`src/rtl/product_bcd_converter.sv`:
```
// Sequential shift-add-3 (double-dabble) binary-to-BCD converter for the multiplier product.
// Optional leading-zero blanking enabled by defining LEADING_ZERO_BLANK_EN.
module product_bcd_converter #(
  parameter int IN_W   = 8,
  parameter int DIGITS = 3
) (
  input  logic                  CLOCK_50,
  input  logic                  reset,
  input  logic                  start,
  input  logic [IN_W-1:0]       bin_in,
  output logic                  busy,
  output logic                  done,
  output logic [4*DIGITS-1:0]   bcd_out,
  output logic [DIGITS-1:0]     blank
);

  localparam int CNT_W = $clog2(IN_W + 1);
  localparam logic [CNT_W-1:0] LAST_CNT = CNT_W'(IN_W - 1);

  localparam logic [1:0] IDLE  = 2'd0;
  localparam logic [1:0] SHIFT = 2'd1;
  localparam logic [1:0] DONE  = 2'd2;

  logic [1:0]           state;
  logic [CNT_W-1:0]     cnt;
  logic [IN_W-1:0]      bin_sr;
  logic [4*DIGITS-1:0]  scratch;
  logic [4*DIGITS-1:0]  adj;
  logic [4*DIGITS-1:0]  scratch_nxt;
  logic [IN_W-1:0]      bin_nxt;

  // Add-3 correction on every digit in parallel, then shift {scratch,bin} left by one.
  always_comb begin
    adj = scratch;
    for (int k = 0; k < DIGITS; k++) begin
      if (scratch[4*k +: 4] >= 4'd5)
        adj[4*k +: 4] = scratch[4*k +: 4] + 4'd3;
    end
    scratch_nxt = {adj[4*DIGITS-2:0], bin_sr[IN_W-1]};
    bin_nxt     = {bin_sr[IN_W-2:0], 1'b0};
  end

  assign busy = (state != IDLE);
  assign done = (state == DONE);

  always_ff @(posedge CLOCK_50) begin
    if (reset) begin
      state   <= IDLE;
      cnt     <= '0;
      bin_sr  <= '0;
      scratch <= '0;
      bcd_out <= '0;
    end else begin
      case (state)
        IDLE: begin
          if (start) begin
            bin_sr  <= bin_in;
            scratch <= '0;
            cnt     <= '0;
            state   <= SHIFT;
          end
        end
        SHIFT: begin
          scratch <= scratch_nxt;
          bin_sr  <= bin_nxt;
          cnt     <= cnt + 1'b1;
          if (cnt == LAST_CNT) begin
            // Output loads on the edge that enters DONE so it is valid alongside done.
            bcd_out <= scratch_nxt;
            state   <= DONE;
          end
        end
        DONE:    state <= IDLE;
        default: state <= IDLE;
      endcase
    end
  end

`ifdef LEADING_ZERO_BLANK_EN
  logic [DIGITS-1:0] blank_nxt;
  logic              hi_zero;

  // Digit k blanks when it and every higher digit are zero; the ones digit always shows.
  always_comb begin
    blank_nxt = '0;
    hi_zero   = 1'b1;
    for (int k = DIGITS - 1; k >= 1; k--) begin
      hi_zero      = hi_zero & (scratch_nxt[4*k +: 4] == 4'd0);
      blank_nxt[k] = hi_zero;
    end
  end

  always_ff @(posedge CLOCK_50) begin
    if (reset)
      blank <= '0;
    else if (state == SHIFT && cnt == LAST_CNT)
      blank <= blank_nxt;
  end
`else
  assign blank = '0;
`endif

endmodule
```
`config.mk`:
```
export PLATFORM = asap7
export DESIGN_NAME = product_bcd_converter
export DESIGN_NICKNAME = d
export VERILOG_FILES = /design/src/rtl/product_bcd_converter.sv
export SDC_FILE = /design/constraint.sdc
export NUM_CORES = 1
export LEC_CHECK = 0
export BUFFER_PORTS_ARGS = -buffer_cell BUFx2_ASAP7_75t_R
export CAP_MARGIN = 20
export CORE_MARGIN = 0.5
export CORE_UTILIZATION = 58
export CORNER = WC
export DETAILED_ROUTE_END_ITERATION = 10
export MAX_ROUTING_LAYER = M5
export PLACE_DENSITY = 0.9
export SLEW_MARGIN = 20
export SYNTH_ARGS = -nofsm -noshare
export SYNTH_HDL_FRONTEND = slang
export SYNTH_SLANG_ARGS = --single-unit
```
`constraint.sdc`:
```
# times in ps, capacitances in fF
create_clock -name CLOCK_50 -period 470 [get_ports CLOCK_50]
set_input_delay 47 -clock CLOCK_50 [delete_from_list [all_inputs] [get_ports CLOCK_50]]
set_output_delay 47 -clock CLOCK_50 [all_outputs]
set_load 1 [all_outputs]
```
Word-level counts from Yosys, hierarchy flattened:

Cells that the tools add are included.

* reductions and logical operators: 6
* order comparisons: 3
* add/sub/neg operators: 4
* muxes and demuxes: 12
* eq/ne operators: 5

Operator list (number)
* 12-bit case mux with 2 select lines: 1
* 8-bit case mux with 2 select lines: 1
* 4-bit by 3-bit >= comparator with 1-bit output, second input constant: 3
* 12-bit 2-to-1 mux: 1
* 4-bit 2-to-1 mux: 3
* 4-bit by 2-bit adder with 4-bit output, second input constant: 2
* 8-bit 2-to-1 mux: 1
* 4-bit case mux with 2 select lines: 1
* 2-bit AND reduction: 3
* 4-bit by 1-bit adder with 4-bit output, second input constant: 1
* 4-bit by 3-bit equality test with 1-bit output, second input constant: 1
* 2-bit 2-to-1 mux: 2
* 2-bit != test, second input constant: 2
* 2-bit case mux with 2 select lines: 1
* 2-bit nonzero test: 2
* 3-bit by 2-bit adder with 3-bit output, second input constant: 1
* 3-bit 2-to-1 mux: 1
* 2-bit by 1-bit equality test with 1-bit output, second input constant: 1
* 2-bit equality test, second input constant: 1
* 2-bit logical NOT: 1

* output and inout bits: 17
* register bits after elaboration: 38

Depth between registers and ports, before layout:

Gate-level depths: netlist of run 1.

* depth after elaboration: 3
* depth in mapped cells: 7

Worst setup path before layout of run 1:

No wires, ideal clock.

* path type: register -> register
* start point: reg cnt[0]
* end point: reg bcd_out[4]
* path slack: 91.9 ps
* required time: 440.3 ps
* cell stages (with the launch flop): 6
* data arrival time: 348.4 ps
* period minus slack after synthesis: 378.1 ps
* path through: DFFHQNx1 -> OR3x1 -> OR4x2 -> BUFx6f -> OR3x1 -> NAND2x2

* longest elaborated chain between the ends: 2

RTL lines
* from (decl): RTL line 25 `logic [CNT_W-1:0] cnt;`
* from (signal assigned): RTL line 66 `cnt <= cnt + 1'b1;`
* 4-bit by 3-bit equality test with 1-bit output: RTL line 67 `if (cnt == LAST_CNT) begin`
* 2-bit AND reduction (no source line)
* to (signal assigned): RTL line 69 `bcd_out <= scratch_nxt;`
* to (decl): RTL line 13 `output logic [4*DIGITS-1:0] bcd_out,`

No other way between the ends.
A chain may end at the register's enable or synchronous reset.

Worst setup path after layout of run 1:

Same ends and word-level chain as after synthesis.

==> results of run 1 <==
## per-layer routing
layer | global-route usage, % | vias up
M3 | 17.74 | 82
M6 | - | 0
M2 | 19.50 | 1015
M7 | - | -
M1 | - | 781
M5 | 2.515 | 0
M4 | 2.713 | 20
## state kept, by name, summed over array words and instances (netlist names)
signal	count
cnt	4
bin_sr	8
bcd_out	12
state	2
scratch	12
## cell usage after synthesis
cell type	count
BUFx2	24
AND3x1	8
BUFx3	2
NOR2x1	2
NAND2x1	24
OR2x2	7
XNOR2x2	2
BUFx6f	2
OR3x1	8
AOI21x1	7
OA211x2	16
AOI211x1	3
NAND3x1	2
TIELOx1	1
NAND2x2	2
AND4x1	1
OAI21x1	2
OR4x2	1
AO21x1	24
AND2x2	7
OA21x2	6
DFFHQNx1	38
OAI22x1	9
AND2x4	1
AND5x2	1
BUFx5	1
AO32x1	2
INVx1	29
INVx2	1
## per-stage QoR
step / cell area [µm²] / util [%] / setup WS, ps / instances
global placement: 30.43 / 61.75 / 88.81 / 288
floorplan: 29.06 / - / 91.89 / 235
finish: 31.27 / 63.46 / 77.56 / 296
global route: 31.27 / 63.46 / 69.75 / 296
CTS: 31.27 / 63.46 / 76.13 / 296
detailed placement: 30.43 / 61.75 / 82.75 / 288
## worst min-delay path: cells and delay by family
kind | cells | cell delay [ps]
AND/OR/NAND/NOR | 1 | 40
buffers and inverters | 2 | 46
## logic make-up (layout without fill, tap and decap cells)
group | after synthesis | after routing | synth area share (%)
xor+xnor | 2 | 2 | 1.107
simple gates | 64 | 64 | 21.29
compound gates | 69 | 69 | 26.57
buf+inv | 59 | 68 | 12.63
other cells | 1 | 3 | 0.1510
flops | 38 | 38 | 38.25
## power breakdown
group	switching (mW)	internal [mW]
Sequential	0.00148	0.0770
Clock	0.0254	0.0232
Combinational	0.00752	0.00635
Total	0.0344	0.107
## cell type report
type	instances	share of cell area, %
Inverter	30	4.242
Multi-Input combinational cell	135	45.36
Tie cell	3	0.4196
Tap cell	52	4.848
Clock inverter	1	0.2331
Timing Repair Buffer	30	6.993
Clock buffer	7	2.471
Sequential cell	38	35.43
## final timing paths
check                                  from           to  slack [ps]  cells past startpoint
worst max-delay path                 cnt[0]   bcd_out[4]          78                      4
worst min-delay path                  reset   scratch[5]          22                      3
worst min register to register  bcd_out[11]  bcd_out[11]          84                      1
worst max register to register       cnt[0]   bcd_out[4]          78                      4
==> key figures, run 1 <==
Logic synthesis
  • Yosys top cell by area: DFFHQNx1
  • #FFs+latches synth: 38
  • Mapped cell area: around 29 µm²
  • Sequential element share of the synthesized area: 38.25%
  • Ys Warns: 1
  • Yosys top cell area share: 38.25%
  • Count of cell types in the netlist: 29
  • Post-Syn Area per Cell: 0.1243 µm²
  • Mapped Cells: 233
  • Top post-synthesis cells by area: DFFHQNx1, AO21x1, NAND2x1

Floorplanning
  • Ports: 28
  • DIE HEIGHT: ~8.1 µm
  • Initial Util: 58.79%
  • Num rows: 26
  • Die W: 8.067 µm
  • Die area: 65.08 µm²
  • CORE AREA: 49.28 µm²

Worst setup path
  • Worst Path Arrival: around 450 ps
  • Crit-path leading delay family: simple AND/OR/NAND/NOR gates
  • Crit path cell chain: OR3x1, OR4x2, OR3x1, NAND2x2
  • Largest stage delay, worst path: about 120 ps
  • Setup CP Type: reg2reg
  • Critical path launch point type: flip-flop
  • Worst Setup End Kind: flip-flop
  • Critical Path RT: 531 ps
  • Crit path max-delay cell type: DFFHQNx1
  • CP max FO: 11
  • Worst Path Buf+Inv: 0
  • Cell with the most instances on the worst path: OR3x1

Detailed routing
  • WL M2: roughly 170 µm
  • 1st-iter DRT viols: 36
  • Highest metal layer with signal wires: M5
  • WL final: 438 µm
  • Drt pass-1 iters: 2
  • M4 wire len: 30 µm
  • Via-per-instance ratio: 6.412
  • M3 wire length: 220 µm
  • DRT antenna net count: 0
  • WL/cell: 1.480 µm
  • Drt drc: 0
  • Routed via count: ~1900

Layout
  • Most common cell after layout, fill and taps aside: DFFHQNx1
  • Commonest cells after routing, fill and taps aside: DFFHQNx1, BUFx2, INVx1
  • Layout area overhead: 7.953%
  • # fillers: 265
  • Reg area: 11.08 µm²
  • Share of layout cells above drive strength 1: approximately a third
  • Final nets: 254
  • N_diodes: 0
  • Multi-input gate area: ~14 µm²

CTS
  • Reg clk slew, reported paths: 60 ps
  • Root Buffer: BUFx2
  • Clk sink count: 38
  • CTS H-tree lvls: 2
  • CTS tree: built
  • Cts hold-fix bufs: 0
  • Clock latency on the worst-skew pair: 81 ps
  • Post-CTS setup buffer count: 0
  • Number of gates resized after CTS: 0
  • Clock buffer count from CTS: 5
  • Clock tree buffer depth: 2

STA
  • Clock period minus worst slack: 392.4 ps
  • Setup-failing EPs final: 0
  • Fin crit share: ~83%
  • Max Freq: 2548 MHz
  • Clk_skew: 8.701 ps
  • Hold WS: 22.17 ps
  • Final Max Slew Viols: 0
  • Max-Slew Margin vs Limit: 44.33%
  • Final Hold Fails: 0
  • RSZ-0062 raised after global routing: no
  • Setup TNS: 0 ps
  • Measured slew at the worst slew-check pin: 178.2 ps

Power
  • Pleak: 398.4 nW
  • Power Total: 141.4 µW
  • Worst VDD drop: 1.431 mV
  • Pwr per Cell Area: 4520 mW/mm²

Placed design
  • DP HPWL: around 310 µm
  • Port bufs: 24
  • GP Congestion: 0.5025

Job
  • Max_cap viols: 0

Global routing
  • Largest net degree at the start of global routing: 18
  • Global router's overall resource usage: between 10% and 20%
  • GRT Residual Overflow: 0
  • Vias in the first global route: 1702
  • First-pass GRT wire length: 737 µm

Outcome
  • Outcome: completed

Min path
  • HP Class: in2reg
Power figures use the tool's default switching activity.
==> run 2, diff against run 1 <==
--- a/config.mk
+++ b/config.mk
@@ -8,11 +8,11 @@
 export BUFFER_PORTS_ARGS = -buffer_cell BUFx2_ASAP7_75t_R
 export CAP_MARGIN = 20
 export CORE_MARGIN = 0.5
-export CORE_UTILIZATION = 58
+export CORE_UTILIZATION = 52
 export CORNER = WC
 export DETAILED_ROUTE_END_ITERATION = 10
 export MAX_ROUTING_LAYER = M5
-export PLACE_DENSITY = 0.9
+export PLACE_DENSITY = 0.86
 export SLEW_MARGIN = 20
 export SYNTH_ARGS = -nofsm -noshare
 export SYNTH_HDL_FRONTEND = slang
==> constraint.sdc (replaced) <==
# times in ps, capacitances in fF
create_clock -name CLOCK_50 -period 340 [get_ports CLOCK_50]
set_input_delay 34 -clock CLOCK_50 [delete_from_list [all_inputs] [get_ports CLOCK_50]]
set_output_delay 34 -clock CLOCK_50 [all_outputs]
set_load 1 [all_outputs]
==> run 2 against run 1 <==
Compared with the run above: total power increased by 40%; clock skew is 0.80 ps higher; critical endpoint is now done; critical path depth decreased by 1; clock power rose by 37%; routed wire length increased by 8.4%; critical path type is now reg2out; highest routed layer unchanged.
==> key figures, run 2 (synthesis results as in run 1) <==
Placed design
  • Setup WS pre-CTS: -5.196 ps
  • Port bufs: 24
  • GP Congestion: 0.5456
  • DP HPWL: 329.9 µm

Worst setup path
  • Setup CP Type: reg2out
  • Crit path max-delay cell type: DFFHQNx1
  • Cell with the most instances on the worst path: BUFx2
  • Largest stage delay, worst path: 109 ps
  • Critical Path RT: ~310 ps
  • Critical path launch point type: flip-flop
  • Worst Setup End Kind: output port
  • Worst Path Arrival: 302 ps
  • Crit path cell chain: BUFx2, AND2x2, BUFx2
  • CP max FO: 4

Detailed routing
  • Drt drc: 0
  • M4 wire len: 35 µm
  • DRT antenna net count: 0
  • M3 wire length: 238 µm
  • 1st-iter DRT viols: 18
  • WL M2: 190 µm
  • WL/cell: between 1 and 1.5 µm
  • Drt pass-1 iters: 4
  • Via-per-instance ratio: 6.258
  • Routed via count: about 2000
  • WL final: between 400 and 500 µm

Floorplanning
  • DIE HEIGHT: 8.464 µm
  • CORE AREA: 53.93 µm²
  • Ports: 28
  • Num rows: 27
  • Die area: 71.64 µm²
  • Initial Util: approximately 54%
  • Die W: 8.464 µm

STA
  • Measured slew at the worst slew-check pin: roughly 140 ps
  • Clock period minus worst slack: approximately 340 ps
  • Setup ws final: 4.149 ps
  • Final Hold Fails: 0
  • Clk_skew: 9.499 ps
  • Max-Slew Margin vs Limit: 57.57%
  • Fin crit share: 98.78%
  • Final Max Slew Viols: 0
  • Hold WS: ~17 ps
  • Setup-failing EPs final: 0
  • RSZ-0062 raised after global routing: yes
  • Max Freq: around 3000 MHz

Global routing
  • Largest net degree at the start of global routing: 16
  • GRT Residual Overflow: 0
  • Global router's overall resource usage: approximately 11%
  • First-pass GRT wire length: roughly 760 µm
  • Vias in the first global route: 1794

CTS
  • CTS H-tree lvls: 2
  • Clk sink count: 38
  • Root Buffer: BUFx2
  • Reg clk slew, reported paths: about 55 ps
  • Clock latency on the worst-skew pair: 81 ps
  • CTS tree: built
  • Clock buffer count from CTS: 5
  • Clock tree buffer depth: 2

Layout
  • Final nets: 278
  • Share of layout cells above drive strength 1: 40.67%
  • Biggest regs: bcd_out x12, scratch x12, bin_sr x8
  • Most common cell after layout, fill and taps aside: BUFx2
  • Layout area overhead: 15.96%
  • Commonest cells after routing, fill and taps aside: BUFx2, DFFHQNx1, INVx1
  • N_diodes: 0

Job
  • Max_cap viols: 0

Power
  • Pleak: around 440 nW
  • Pwr per Cell Area: 5870 mW/mm²
  • Worst VDD drop: 1.552 mV

Min path
  • HP Class: in2reg

Outcome
  • Outcome: completed
## run 2: cell types whose count changed in the layout (fill, tap and decap cells not counted)
cell	delta
AND5x2	+1
INVx3	+1
NOR2x2	+1
BUFx3	+2
NAND2x2	+2
NAND2x1	-2
INVx2	-1
NOR2x1	-1
BUFx6f	+1
BUFx2	+20
## run 2: final timing paths
path                                   end  cells past startpoint  slack (ps)        from
worst max-delay path                  done                      3           4    state[0]
worst min-delay path            scratch[3]                      4          17       reset
worst max register to register  bcd_out[4]                      4           4      cnt[0]
worst min register to register  bcd_out[7]                      1          85  bcd_out[7]
## run 2: power by group
group	switching (mW)	leakage (nW)	internal, mW
clock network	0.0347	14.3	0.0321
logic	0.0115	329	0.0103
registers	0.00179	98.5	0.106
total	0.0480	442	0.149
## run 2: area by class of cell
type	count	area, µm²
fillers	294	20.34
clock inverters	1	0.07290
repair buffers	53	3.966
well taps	54	1.575
clock buffers	7	0.7727
multi-input cells	136	14.65
inverters	30	1.341
flip-flops and latches	38	11.08
tie cells	3	0.1312
## run 2: repair_timing
item                       in CTS  in global routing
hold buffers                    2                  0
hold endpoints to repair        1                  0
setup endpoints to repair      12                 14
pin swaps                       3                  2
resized for setup               1                  5
gates cloned                    0                  1
setup buffers                   3                  2
## run 2: through the flow
step	setup TNS (ps)	power [mW]	cell area (µm²)	instances	utilization [%]
2_1_floorplan	-122.4	0.1317	29.09	235	-
3_3_place_gp	0	0.1335	31.74	306	58.85
3_5_place_dp	-14.21	0.1337	31.74	306	58.85
4_1_cts	0	0.1968	33.01	319	61.21
5_1_grt	-22.35	0.2022	33.59	322	62.29
6_report	0	0.1972	33.59	322	62.29
## run 2: layer usage
metal | part of all wire (%) | GRT usage (%) | vias up
M6 | 0 | - | 0
M2 | 40 | 18.66 | 1064
M5 | 2.3 | 2.266 | 0
M3 | 50 | 17.86 | 99
M4 | 7.4 | 2.465 | 19
M1 | - | - | 833
M7 | 0 | - | -
## run 2: worst max-delay path, delay by kind of cell, from the launching register on
kind                   cells  cell delay (ps)
buffers and inverters      2               79
DFF                        1              109
and+or+nand+nor            1               34
==> run 3, diff against run 2 <==
--- a/config.mk
+++ b/config.mk
@@ -8,11 +8,11 @@
 export BUFFER_PORTS_ARGS = -buffer_cell BUFx2_ASAP7_75t_R
 export CAP_MARGIN = 20
 export CORE_MARGIN = 0.5
-export CORE_UTILIZATION = 52
+export CORE_UTILIZATION = 60
 export CORNER = WC
 export DETAILED_ROUTE_END_ITERATION = 10
 export MAX_ROUTING_LAYER = M5
-export PLACE_DENSITY = 0.86
+export PLACE_DENSITY = 0.92
 export SLEW_MARGIN = 20
 export SYNTH_ARGS = -nofsm -noshare
 export SYNTH_HDL_FRONTEND = slang
==> constraint.sdc (replaced) <==
# times in ps, capacitances in fF
create_clock -name CLOCK_50 -period 400 [get_ports CLOCK_50]
set_input_delay 40 -clock CLOCK_50 [delete_from_list [all_inputs] [get_ports CLOCK_50]]
set_output_delay 40 -clock CLOCK_50 [all_outputs]
set_load 1 [all_outputs]
==> run 3 against run 2 <==
Compared with the run above: cell area shrank 7.5%; global-route usage grew 0.83 points; first-iteration DRC count grew to 3.2 times the previous value; non-clock buffer count shrank 22; clock power shrank 37%; sequential power shrank 15%; via count shrank 7.6%; register-to-register slack gained 31 ps; critical path depth grew 1; sequential share of layout area grew 2.7 points; setup slack gained 31 ps; core utilization grew 4.9 points; largest cell class unchanged; largest power group unchanged.
==> key figures, run 3 (synthesis results as in run 1) <==
Layout
  • Share of layout cells above drive strength 1: between 30% and 40%
  • Biggest regs: bcd_out x12, scratch x12, bin_sr x8
  • Final std cells w/o fill: 294
  • Core Util, Final: 67.15%
  • Most common cell after layout, fill and taps aside: DFFHQNx1
  • Commonest cells after routing, fill and taps aside: DFFHQNx1, BUFx2, INVx1
  • Layout area overhead: 7.299%
  • N_diodes: 0
  • Final nets: ~260

STA
  • Max Freq: around 2700 MHz
  • Hold WS: 11.59 ps
  • Max-Slew Margin vs Limit: 58.63%
  • Final Hold Fails: 0
  • Setup TNS: 0 ps
  • Clock period minus worst slack: 364.6 ps
  • Clk_skew: 7.302 ps
  • Setup-failing EPs final: 0
  • RSZ-0062 raised after global routing: no
  • Fin crit share: 91.14%
  • Measured slew at the worst slew-check pin: between 100 and 150 ps
  • Final Max Slew Viols: 0

CTS
  • Post-CTS setup buffer count: 0
  • Reg clk slew, reported paths: 53 ps
  • Root Buffer: BUFx2
  • Clk sink count: 38
  • Number of gates resized after CTS: 0
  • Clock buffer count from CTS: 5
  • CTS tree: built
  • Clock latency on the worst-skew pair: 78 ps
  • Cts hold-fix bufs: 0
  • CTS H-tree lvls: 2
  • Clock tree buffer depth: 2

Detailed routing
  • Routed via count: ~1900
  • Drt pass-1 iters: 2
  • WL/cell: 1.452 µm
  • DRT antenna net count: 0
  • WL final: 427 µm
  • Drt drc: 0
  • Via-per-instance ratio: around 6.3
  • 1st-iter DRT viols: 57

Global routing
  • Largest net degree at the start of global routing: 19
  • Vias in the first global route: 1740
  • First-pass GRT wire length: between 700 and 800 µm
  • Global router's overall resource usage: 11.90%
  • GRT Residual Overflow: 0

Floorplanning
  • Die W: 7.948 µm
  • CORE AREA: 46.29 µm²
  • Initial Util: 62.58%
  • Die area: 63.17 µm²
  • Ports: 28
  • Num rows: 25
  • DIE HEIGHT: 7.948 µm

Worst setup path
  • Worst setup startpoint: cnt[1]
  • Reg-to-reg startpoint: cnt[1]
  • Worst Setup End Kind: flip-flop
  • Worst Path Arrival: 427 ps
  • CP max FO: 11
  • Critical path launch point type: flip-flop
  • Setup CP Type: reg2reg
  • Critical Path RT: roughly 460 ps

Placed design
  • DP HPWL: 306.9 µm
  • Placed Cells: 287
  • GP Congestion: 0.5231
  • Port bufs: 24

Power
  • Worst VDD drop: 1.258 mV
  • Pleak: between 300 and 400 nW
  • Pwr per Cell Area: between 4000 and 5000 mW/mm²
  • Power Total: 151.3 µW

Job
  • Max_cap viols: 0

Outcome
  • Outcome: completed

Min path
  • HP Class: in2reg
  • Hold_sp: reset
run 3: area by class of cell:
type	instances	area (µm²)
clock buffer	6	0.4811
clock inverter	1	0.07290
fill	242	15.21
inverter	30	1.327
multi-input combinational	135	14.19
sequential	38	11.08
tap	50	1.458
tie	3	0.1312
timing repair buffer	31	2.347
run 3: stage by stage:
stage,setup WS (ps),cell area (µm²)
2_1_floorplan,21.89,29.06
3_3_place_gp,43.20,30.53
3_5_place_dp,37.24,30.53
4_1_cts,35.17,31.08
5_1_grt,26.36,31.08
6_report,35.44,31.08
run 3: final timing paths:
check	slack (ps)	to	cells after the start
worst max-delay path	35	bcd_out[8]	4
worst min-delay path	12	scratch[7]	2
worst min register to register	85	bcd_out[7]	1
worst max register to register	35	bcd_out[8]	4
run 3: routing by layer:
layer / GRT usage [%] / share of wire, % / up-vias / wire [µm]
M1: - / - / 782 / -
M4: 2.970 / 6.3 / 21 / 27
M2: 19.63 / 41 / 988 / 173
M5: 3.471 / 3.5 / 0 / 15
M7: - / 0 / - / 0
M3: 18.61 / 49 / 71 / 210
M6: - / 0 / 0 / 0
run 3: worst max-delay path, stage by stage (launching register included):
cell	delay (ps)
DFFHQNx1	100
OR3x1	62
OR4x2	103
OR3x1	64
NAND2x2	18
run 3: where the power goes:
group	internal, mW	total, mW	switching, mW
Sequential	0.0904	0.0921	0.00156
Combinational	0.00778	0.0172	0.00913
Clock	0.0144	0.0420	0.0276
